==> config.mk <==
export PLATFORM = asap7
export DESIGN_NAME = calc_cmd_queue
export DESIGN_NICKNAME = d
export VERILOG_FILES = /design/src/rtl/calc_cmd_queue.sv
export SDC_FILE = /design/constraint.sdc
export NUM_CORES = 1
export LEC_CHECK = 0
export BUFFER_PORTS_ARGS = -buffer_cell BUFx2_ASAP7_75t_R
export CELL_PAD_IN_SITES_DETAIL_PLACEMENT = 1
export CELL_PAD_IN_SITES_GLOBAL_PLACEMENT = 1
export CORE_ASPECT_RATIO = 1.5
export CORE_MARGIN = 1
export CORE_UTILIZATION = 44
export CORNER = BC
export CTS_CLUSTER_SIZE = 24
export DETAILED_ROUTE_END_ITERATION = 7
export HOLD_SLACK_MARGIN = 12.0
export PLACE_DENSITY = 0.85
export SYNTH_ARGS = -nofsm -noshare
export SYNTH_HDL_FRONTEND = slang
export SYNTH_SLANG_ARGS = --single-unit
==> constraint.sdc <==
# times in ps, capacitances in fF
create_clock -name clk -period 381 [get_ports clk]
set_input_delay 19.05 -clock clk [delete_from_list [all_inputs] [get_ports clk]]
set_output_delay 19.05 -clock clk [all_outputs]
set_load 1 [all_outputs]
==> src/rtl/calc_cmd_queue.sv <==
// Button-pulse to calc instruction encoder with a FIFO buffer and a paced issue FSM.
// Entries are issued one per calc_ready window, with a holdoff after each issue.
module calc_cmd_queue #(
  parameter int DEPTH   = 8,
  parameter int HOLDOFF = 2
) (
  input  logic        clk,
  input  logic        rst_n,
  input  logic [4:0]  btn_pulse,
  input  logic [15:0] sw,
  input  logic        calc_ready,
  output logic [31:0] calc_instr,
  output logic [6:0]  fifo_count,
  output logic [7:0]  drop_cnt
);

  localparam int AW = (DEPTH > 1) ? $clog2(DEPTH) : 1;
  localparam logic [6:0] FULL_CNT  = 7'(DEPTH);
  localparam logic [3:0] HOLD_INIT = 4'(HOLDOFF - 1);

  localparam logic [1:0] S_IDLE  = 2'd0;
  localparam logic [1:0] S_ISSUE = 2'd1;
  localparam logic [1:0] S_HOLD  = 2'd2;

  logic [31:0]   r_mem [DEPTH];
  logic [AW-1:0] r_wptr;
  logic [AW-1:0] r_rptr;
  logic [6:0]    r_count;
  logic [7:0]    r_drop;
  logic [1:0]    r_state;
  logic [3:0]    r_hold;
  logic [31:0]   r_instr;

  logic [31:0] w_word;
  logic [2:0]  w_nbits;
  logic [2:0]  w_ndrop;
  logic [8:0]  w_drop_sum;
  logic        w_any;
  logic        w_full;
  logic        w_pop;
  logic        w_push;

  // Highest-priority pulse wins; every other set bit counts as a drop.
  always_comb begin
    w_word = '0;
    if (btn_pulse[4])      w_word = {4'hC, 28'h0};
    else if (btn_pulse[3]) w_word = {4'hB, sw, 12'h0};
    else if (btn_pulse[2]) w_word = {4'h8, 28'h0};
    else if (btn_pulse[1]) w_word = {4'h9, 28'h0};
    else if (btn_pulse[0]) w_word = {4'hD, 28'h0};

    w_nbits = '0;
    for (int unsigned i = 0; i < 5; i++) begin
      w_nbits = w_nbits + 3'(btn_pulse[i]);
    end

    w_any      = |btn_pulse;
    w_full     = (r_count == FULL_CNT);
    w_pop      = (r_state == S_IDLE) && (r_count != '0) && calc_ready;
    w_push     = w_any && (!w_full || w_pop);
    w_ndrop    = w_nbits - 3'(w_push);
    w_drop_sum = {1'b0, r_drop} + 9'(w_ndrop);
  end

  always_ff @(posedge clk) begin
    if (w_push) r_mem[r_wptr] <= w_word;
  end

  always_ff @(posedge clk or negedge rst_n) begin
    if (!rst_n) begin
      r_wptr  <= '0;
      r_rptr  <= '0;
      r_count <= '0;
      r_drop  <= '0;
      r_state <= S_IDLE;
      r_hold  <= '0;
      r_instr <= '0;
    end else begin
      if (w_push) r_wptr <= r_wptr + AW'(1);
      r_count <= r_count + 7'(w_push) - 7'(w_pop);
      r_drop  <= (w_drop_sum > 9'd255) ? 8'hFF : w_drop_sum[7:0];

      case (r_state)
        S_IDLE: begin
          if (w_pop) begin
            r_instr <= r_mem[r_rptr];
            r_rptr  <= r_rptr + AW'(1);
            r_state <= S_ISSUE;
          end else begin
            r_instr <= '0;
          end
        end
        S_ISSUE: begin
          r_instr <= '0;
          r_hold  <= HOLD_INIT;
          r_state <= S_HOLD;
        end
        S_HOLD: begin
          r_instr <= '0;
          if (r_hold == '0) r_state <= S_IDLE;
          else              r_hold  <= r_hold - 4'd1;
        end
        default: begin
          r_instr <= '0;
          r_state <= S_IDLE;
        end
      endcase
    end
  end

  assign calc_instr = r_instr;
  assign fifo_count = r_count;
  assign drop_cnt   = r_drop;

endmodule

==> flow_metrics.env, run 1 <==
export IMPL_htree_levels=1
export IMPL_io_buffers=58
export IMPL_final_layout_size_suffix_gt1_share_pct=35.66
export IMPL_synth_most_common_cell="NAND2x1"
export IMPL_ant_nets=0
export IMPL_drt_iter0_markers=243
export IMPL_drt_pass1_iter_count=4
export IMPL_synth_async_sr_flop_share_pct=22.71
export IMPL_grt_pass1_vias=9185
export IMPL_routabilityCongestion=0.5446
export IMPL_grt_max_degree=77
export IMPL_leakagePower_nw=91.61
export IMPL_grt_setup_unrepaired="yes"
export IMPL_fillCellCount=2156
export IMPL_worst_ir_drop_vdd_v=0.007260
export IMPL_io_pins=71
export IMPL_drc=0
export IMPL_grt_pass1_wl_um=4647
export IMPL_cts_buffer_depth=3
export IMPL_cts_buffers=12
export IMPL_initial_core_util_pct=44.66
export IMPL_fp_row_count=81
export IMPL_synth_warnings=1
export IMPL_cts_sinks=207
export IMPL_num_antenna_cells=0
export IMPL_max_clock_freq_mhz=2538
export IMPL_die_area_um2=405.0
export IMPL_die_y_um=24.15
export IMPL_endpoint_kind="flip-flop"
export IMPL_groute_usage_overall_pct=8.751
export IMPL_synth_cells=1099
export IMPL_clock_skew_ps=5.829
export IMPL_violations="negative setup slack"
export IMPL_synth_top_cell_area_share_pct=32.41
export IMPL_hold_viol_final=0
export IMPL_startpoint_type="flip-flop"
export IMPL_routedWlPerCell_um=2.179
export IMPL_synth_area_leaders="DFFHQNx1, NAND2x1, DFFASRHQNx1"
export IMPL_hold_class="in -> reg"
export IMPL_crit_fanout=4
export IMPL_netlist_area_um2=144.0
export IMPL_cts_tree="built"
export IMPL_slew_limit_headroom_pct=33.35
export IMPL_vias=9732
export IMPL_vias_per_cell=7.042
export IMPL_cts_clk_slew_worst_paths_ps=16
export IMPL_worstPathRequired_ps=437
export IMPL_ys_flop_type="DFFHQNx1"
export IMPL_slew_violations=0
export IMPL_min_period_ps=394.0
export IMPL_post_route_period_util_pct=103.4
export IMPL_setup_viol=6
export IMPL_synth_cell_types=35
export IMPL_overflow=0
export IMPL_insertion_delay_ps=61
export IMPL_max_cap_violations=0
export IMPL_timing_hold_ws_ps=15.06
export IMPL_synth_seq_cells=207
export IMPL_root_buffer="BUFx8"
export IMPL_cellPowerDensity_nw_per_um2=30900
export IMPL_nNetsFinal=1243
export IMPL_core_area_um2=322.4
export IMPL_dp_cells=1323
export IMPL_worstPathArrival_ps=450
export IMPL_syn_avg_cell_area_um2=0.1310
export IMPL_yosys_area_top_type="DFFHQNx1"
export IMPL_setup_ws_ps=-13.00
export IMPL_status="finished with violations"
export IMPL_instances_no_fill=1382
export IMPL_fin_tns_setup_ps=-49.06
export IMPL_synth_common_cells="NAND2x1, DFFHQNx1, OA21x2, INVx1, OA211x2"
export IMPL_yosysSeqAreaShare_pct=44.78
export IMPL_drt_total_wl_um=3012
export IMPL_area_growth_pct=10.13
export IMPL_dieWidth_um=16.77
export IMPL_path_class="reg -> reg"
export IMPL_worstMarginPinSlew_ps=213.3
export IMPL_hpwl_um=1806
## state kept, by name, indices dropped and copies added (netlist names)
name / cells
r_mem: 160
calc_instr: 20
drop_cnt: 8
fifo_count: 7
r_hold: 4
r_rptr: 3
r_wptr: 3
r_state: 2
## cell type report
cell class	count	area, um^2	share of cell area [%]
sequential	207	64.47	40.66
tap	162	4.724	2.979
timing repair buffer	131	10.34	6.520
clock buffer	19	4.228	2.667
tie	59	2.581	1.628
inverter	138	6.109	3.853
clock inverter	1	0.1021	0.06437
multi-input combinational	665	66.00	41.63
## report_power, final
group	total, mW	internal [mW]	leakage (nW)	switching [mW]
Sequential	1.89	1.57	29.2	0.314
Clock	0.584	0.301	4.13	0.282
Combinational	2.43	1.35	58.3	1.08
Total	4.90	3.22	91.6	1.68
## cells by family after synthesis
kind of cell | count (synthesis) | share of synthesized area (%)
XOR/XNOR | 14 | 1.559
buffers and inverters | 225 | 9.428
flip-flops | 207 | 44.78
adder cells (fa/ha/maj) | 7 | 0.8911
other | 2 | 0.06076
AO/OA/AOI/OAI | 260 | 19.24
AND/OR/NAND/NOR | 384 | 24.04
## repair_timing
action,4_1_cts,5_1_grt
cloned,0,0
endpoints found under the setup margin,7,8
setup buffers,2,2
hold endpoints to repair,185,1
pin swaps,4,1
hold buffers,34,1
gates resized for setup,1,2
## metrics by stage
| stage | power [mW] | utilization [%] | setup slack, ps | cell area [um^2] |
|---|---|---|---|---|
| after global placement | 4.272 | 46.89 | -10.10 | 151.2 |
| after global routing | 5.048 | 49.18 | -24.63 | 158.6 |
| after floorplan | 4.018 | - | -46.24 | 146.5 |
| final | 4.900 | 49.18 | -13.00 | 158.6 |
| after detailed placement | 4.307 | 46.89 | -17.04 | 151.2 |
| after CTS | 4.897 | 49.09 | -12.11 | 158.3 |
## routing by layer
| layer | global-route usage (%) | vias up | routed length [um] |
|---|---|---|---|
| M2 | 18.75 | 5503 | 1094 |
| M3 | 20.29 | 434 | 1634 |
| M5 | 1.733 | 0 | 68 |
| M6 | 0 | 0 | 0 |
| M7 | 0 | - | 0 |
| M4 | 1.246 | 61 | 214 |
| M1 | - | 3734 | - |
## layout by cell type, fill, tap and decap left out, types with 35 or more instances in the layout
cell | synthesis | layout
NAND2x1 | 247 | 247
DFFHQNx1 | 160 | 160
OA21x2 | 158 | 158
INVx1 | 134 | 133
BUFx2 | 59 | 97
OA211x2 | 81 | 81
OR3x1 | 50 | 49
DFFASRHQNx1 | 47 | 47
TIEHIx1 | 1 | 47
AND3x1 | 40 | 40
BUFx3 | 15 | 35
## worst max-delay path, stage by stage (launching register included)
cell,delay [ps]
DFFASRHQNx1,51
AND3x1,25
AO21x1,19
INVx2,7
OR3x1,20
AND2x2,15
FAx1,34
INVx1,14
FAx1,19
XNOR2x2,25
XNOR2x2,26
FAx1,25
FAx1,25
OR3x2,34
OR2x2,19
AO21x1,16
OA21x2,13
## worst paths after layout
| path | start | end | slack (ps) | cells after the start |
|---|---|---|---|---|
| worst max-delay path | fifo_count[2] | drop_cnt[5] | -13 | 16 |
| worst min-delay path | sw[3] | r_mem[4][15] | 15 | 4 |
| worst max register to register | fifo_count[2] | drop_cnt[5] | -13 | 16 |
| worst min register to register | r_mem[1][31] | r_mem[1][31] | 35 | 1 |
| max in group asynchronous | rst_n | r_hold[2] | 312 | 6 |
| min in group asynchronous | rst_n | r_hold[1] | 23 | 6 |
Power figures use the tool's default switching activity.
==> run 2, diff against run 1 <==
==> constraint.sdc (replaced) <==
# times in ps, capacitances in fF
create_clock -name clk -period 381 [get_ports clk]
set_input_delay 19.05 -clock clk [delete_from_list [all_inputs] [get_ports clk]]
set_output_delay 19.05 -clock clk [all_outputs]
set_load 10 [all_outputs]
==> flow_metrics.env, run 2 (synthesized netlist as in run 1, its figures left out) <==
export IMPL_top_usage_layer="M3"
export IMPL_final_layout_size_suffix_gt1_share_pct=35.76
export IMPL_m3_usage_pct=20.38
export IMPL_hold_class="in -> reg"
export IMPL_leakagePower_nw=91.92
export IMPL_die_y_um=24.15
export IMPL_use_m4_pct=1.178
export IMPL_final_common_cell="NAND2x1"
export IMPL_io_buffers=58
export IMPL_largest_reg_flops=160
export IMPL_hpwl_um=1786
export IMPL_crit_fanout=4
export IMPL_worst_path_most_repeated_cell="FAx1"
export IMPL_path_class="reg -> reg"
export IMPL_worstMarginPinSlew_ps=212.1
export IMPL_slew_limit_headroom_pct=33.73
export IMPL_root_buffer="BUFx8"
export IMPL_cts_buffers=12
export IMPL_status="finished with violations"
export IMPL_setup_ws_ps=-16.78
export IMPL_nNetsFinal=1245
export IMPL_startpoint_type="flip-flop"
export IMPL_overflow=0
export IMPL_drc=0
export IMPL_num_antenna_cells=0
export IMPL_final_cell_mix="NAND2x1, DFFHQNx1, OA21x2, INVx1, BUFx2"
export IMPL_vias=9566
export IMPL_crit_chain="AND4x2 > AO21x1 > INVx2 > OR3x1 > AND2x2 > FAx1 > INVx1 > FAx1 > XNOR2x2 > XNOR2x2 > FAx1 > FAx1 > OR3x2 > OR2x2 > AO21x1 > OA21x2"
export IMPL_max_clock_freq_mhz=2514
export IMPL_slowest_stage="DFFASRHQNx1"
export IMPL_area_growth_pct=10.33
export IMPL_routedWlPerCell_um=2.126
export IMPL_endpoint_kind="flip-flop"
export IMPL_fp_row_count=81
export IMPL_dieWidth_um=16.77
export IMPL_hold_viol_final=0
export IMPL_die_area_um2=405.0
export IMPL_grt_setup_unrepaired="yes"
export IMPL_cts_buffer_depth=3
export IMPL_max_stage_delay_ps=44
export IMPL_placed_area_um2=151.2
export IMPL_regMostFlops="r_mem"
export IMPL_core_area_um2=322.4
export IMPL_worstPathArrival_ps=455
export IMPL_grt_pass1_wl_um=4631
export IMPL_fin_area_um2=158.8
export IMPL_cts_tree="built"
export IMPL_ant_nets=0
export IMPL_routabilityCongestion=0.5479
export IMPL_post_route_period_util_pct=104.4
export IMPL_worst_ir_drop_vdd_v=0.008469
export IMPL_cts_clk_slew_worst_paths_ps=17
export IMPL_io_pins=71
export IMPL_timing_hold_ws_ps=12.74
export IMPL_insertion_delay_ps=61
export IMPL_fillCellCount=2138
export IMPL_setup_viol=7
export IMPL_groute_usage_overall_pct=8.680
export IMPL_min_period_ps=397.8
export IMPL_violations="negative setup slack"
export IMPL_clock_skew_ps=6.584
export IMPL_place_ws_ps=-17.58
export IMPL_worstPathRequired_ps=439
export IMPL_slew_violations=0
export IMPL_cts_sinks=207
export IMPL_grt_max_degree=64
export IMPL_gr_usage_m2_pct=18.43
export IMPL_drt_total_wl_um=2942
export IMPL_htree_levels=1
export IMPL_vias_per_cell=6.912
export IMPL_drt_pass1_iter_count=4
export IMPL_drt_iter0_markers=231
export IMPL_initial_core_util_pct=44.66
export IMPL_grt_pass1_vias=9234
export IMPL_max_cap_violations=0
export IMPL_cellPowerDensity_nw_per_um2=32330
[run 2: final cells by class]
cell class | count | area (um^2) | share of cell area, %
flip-flops and latches | 207 | 64.47 | 40.59
inverters | 138 | 6.124 | 3.855
repair buffers | 133 | 10.38 | 6.535
clock buffers | 20 | 4.564 | 2.873
multi-input cells | 665 | 66.00 | 41.55
well taps | 162 | 4.724 | 2.974
tie cells | 59 | 2.581 | 1.625
[run 2: timing repair]
item	in CTS	in global routing
setup endpoints to repair	7	8
pin swaps	5	0
hold buffers	34	2
endpoints found under the hold margin	185	7
gates resized for setup	2	1
setup buffers	3	2
[run 2: worst paths after layout]
| path | from | end | slack [ps] | depth (start not counted) |
|---|---|---|---|---|
| setup / recovery | fifo_count[0] | drop_cnt[5] | -17 | 16 |
| setup reg to reg | fifo_count[0] | drop_cnt[5] | -17 | 16 |
| max in group asynchronous | rst_n | r_hold[2] | 309 | 6 |
| hold / removal | sw[2] | r_mem[0][14] | 13 | 4 |
| hold reg to reg | r_mem[1][31] | r_mem[1][31] | 34 | 1 |
| min in group asynchronous | rst_n | r_rptr[0] | 23 | 6 |
[run 2: critical path: cells and delay by family, from the launching register on]
family                   cells  cell delay, ps
XOR/XNOR                     2              51
flip-flops                   1              44
AND/OR/NAND/NOR              5             121
adder cells (fa/ha/maj)      4             106
buffers and inverters        2              22
AO/OA/AOI/OAI                3              49
[run 2: power breakdown]
group | switching [mW] | internal [mW]
Sequential | 0.324 | 1.57
Combinational | 1.30 | 1.34
Clock | 0.279 | 0.324
Total | 1.90 | 3.23
[run 2: stage by stage]
step	utilization, %	total power, mW	TNS, ps	instances
after floorplan	-	4.252	-285.4	1156
after global placement	46.88	4.493	-33.04	1324
after detailed placement	46.88	4.527	-79.57	1324
after CTS	49.19	5.142	-35.99	1381
after global routing	49.27	5.297	-174.6	1384
final	49.27	5.136	-75.11	1384
[run 2: layer usage]
layer  wire length [um]  vias to the layer above
M1                    -                     3738
M4                  166                       53
M2                 1086                     5420
M5                   64                        0
M7                    0                        -
M3                 1624                      355
M6                    0                        0
==> run 3, diff against run 2 <==
- PLACE_DENSITY: 0.85 -> 0.83
- SKIP_CTS_REPAIR_TIMING: not set -> 1
==> flow_metrics.env, run 3 (synthesized netlist as in run 1, its figures left out) <==
export IMPL_status="finished with violations"
export IMPL_violations="negative setup slack"
export IMPL_min_path_cells=4
export IMPL_insertion_delay_ps=63
export IMPL_grt_pass1_vias=8874
export IMPL_r2r_start="fifo_count[0]"
export IMPL_cellPowerDensity_nw_per_um2=32550
export IMPL_endpoint_kind="flip-flop"
export IMPL_hold_viol_final=0
export IMPL_drt_total_wl_um=2989
export IMPL_fin_util_pct=49.51
export IMPL_core_area_um2=322.4
export IMPL_io_buffers=58
export IMPL_startpoint_type="flip-flop"
export IMPL_die_y_um=24.15
export IMPL_cts_sinks=207
export IMPL_reg2reg_slack_ps=-14
export IMPL_fp_row_count=81
export IMPL_fillCellCount=2137
export IMPL_drt_pass1_iter_count=3
export IMPL_root_buffer="BUFx8"
export IMPL_worst_hold_startpoint="sw[11]"
export IMPL_slew_violations=0
export IMPL_setup_ws_ps=-14.35
export IMPL_overflow=0
export IMPL_ant_nets=0
export IMPL_place_ws_ps=-20.06
export IMPL_largest_reg_flops=160
export IMPL_r2r_end="drop_cnt[7]"
export IMPL_drt_iter0_markers=184
export IMPL_groute_usage_overall_pct=8.490
export IMPL_grt_max_degree=113
export IMPL_dp_cells=1325
export IMPL_cts_clk_slew_worst_paths_ps=15
export IMPL_rr_worst_depth=16
export IMPL_grt_setup_unrepaired="yes"
export IMPL_max_cap_violations=0
export IMPL_final_common_cell="NAND2x1"
export IMPL_worstMarginPinSlew_ps=229.2
export IMPL_dieWidth_um=16.77
export IMPL_routedWlPerCell_um=2.153
export IMPL_drc=0
export IMPL_hold_class="in -> reg"
export IMPL_holdPathEnd="r_mem[0][23]"
export IMPL_worst_ir_drop_vdd_v=0.008990
export IMPL_cts_tree="built"
export IMPL_final_layout_size_suffix_gt1_share_pct=35.89
export IMPL_grt_pass1_wl_um=4524
export IMPL_worstPathRequired_ps=429
export IMPL_routabilityCongestion=0.5439
export IMPL_die_area_um2=405.0
export IMPL_min_period_ps=395.3
export IMPL_path_class="reg -> reg"
export IMPL_post_route_period_util_pct=103.8
export IMPL_crit_fanout=4
export IMPL_hpwl_um=1770
export IMPL_leakagePower_nw=92.36
export IMPL_instances_no_fill=1388
export IMPL_nNetsFinal=1249
export IMPL_initial_core_util_pct=44.66
export IMPL_worstPathArrival_ps=443
export IMPL_vias_per_cell=6.914
export IMPL_regMostFlops="r_mem"
export IMPL_clock_skew_ps=6.176
export IMPL_htree_levels=1
export IMPL_io_pins=71
export IMPL_p_total_mw=5.196
export IMPL_max_clock_freq_mhz=2529
export IMPL_vias=9597
export IMPL_num_antenna_cells=0
export IMPL_area_growth_pct=10.87
export IMPL_cts_buffer_depth=3
export IMPL_cts_buffers=13
export IMPL_final_cell_mix="NAND2x1, DFFHQNx1, OA21x2, INVx1, BUFx2"
export IMPL_slew_limit_headroom_pct=28.36
export IMPL_fin_tns_setup_ps=-59.44
export IMPL_setup_viol=7
## run 3: where the power goes
group	leakage (nW)	internal (mW)	switching (mW)	total [mW]
sequential	29.2	1.57	0.311	1.88
combinational	58.3	1.35	1.31	2.67
clock	4.85	0.335	0.312	0.647
## run 3: per-stage QoR
stage | hold WS (ps) | cell area (um^2)
floorplan | 2.147 | 146.5
global placement | 34.15 | 151.2
detailed placement | 34.06 | 151.2
CTS | -16.83 | 156.3
global route | 12.04 | 159.6
finish | 11.91 | 159.6
## run 3: worst max path at each step
stage | end | slack [ps] | startpoint | cells past startpoint
after global routing | drop_cnt[7] | -27 | fifo_count[0] | 16
final | drop_cnt[7] | -14 | fifo_count[0] | 16
after CTS | drop_cnt[7] | -21 | fifo_count[0] | 16
after detailed placement | drop_cnt[7] | -20 | fifo_count[0] | 16
after floorplan | drop_cnt[5] | -47 | fifo_count[4] | 16
after global placement | drop_cnt[7] | -10 | fifo_count[0] | 16
## run 3: layer usage
metal	track usage, %	routed length, um	part of all wire (%)
M7	0	0	0
M3	18.81	1573	53
M4	1.371	177	5.9
M2	18.92	1161	39
M6	0	0	0
M5	1.911	78	2.6
## run 3: area by class of cell
cell class / instances / area [um^2] / share of cell area (%)
multi-input cells: 665 / 65.99 / 41.34
flip-flops and latches: 207 / 64.47 / 40.39
repair buffers: 136 / 10.57 / 6.622
inverters: 138 / 6.124 / 3.836
well taps: 162 / 4.724 / 2.959
clock buffers: 17 / 4.432 / 2.777
tie cells: 59 / 2.581 / 1.617
clock inverters: 4 / 0.7290 / 0.4567
## run 3: critical path, cell delays in order, from the launching register on
cell,delay [ps]
DFFASRHQNx1,44
AND4x2,32
AO21x1,20
INVx2,7
OR3x1,20
AND2x2,15
FAx1,35
INVx1,15
FAx1,18
XNOR2x2,24
XNOR2x2,26
FAx1,25
FAx1,25
OR3x1,33
OR2x2,21
INVx1,7
AO21x1,13
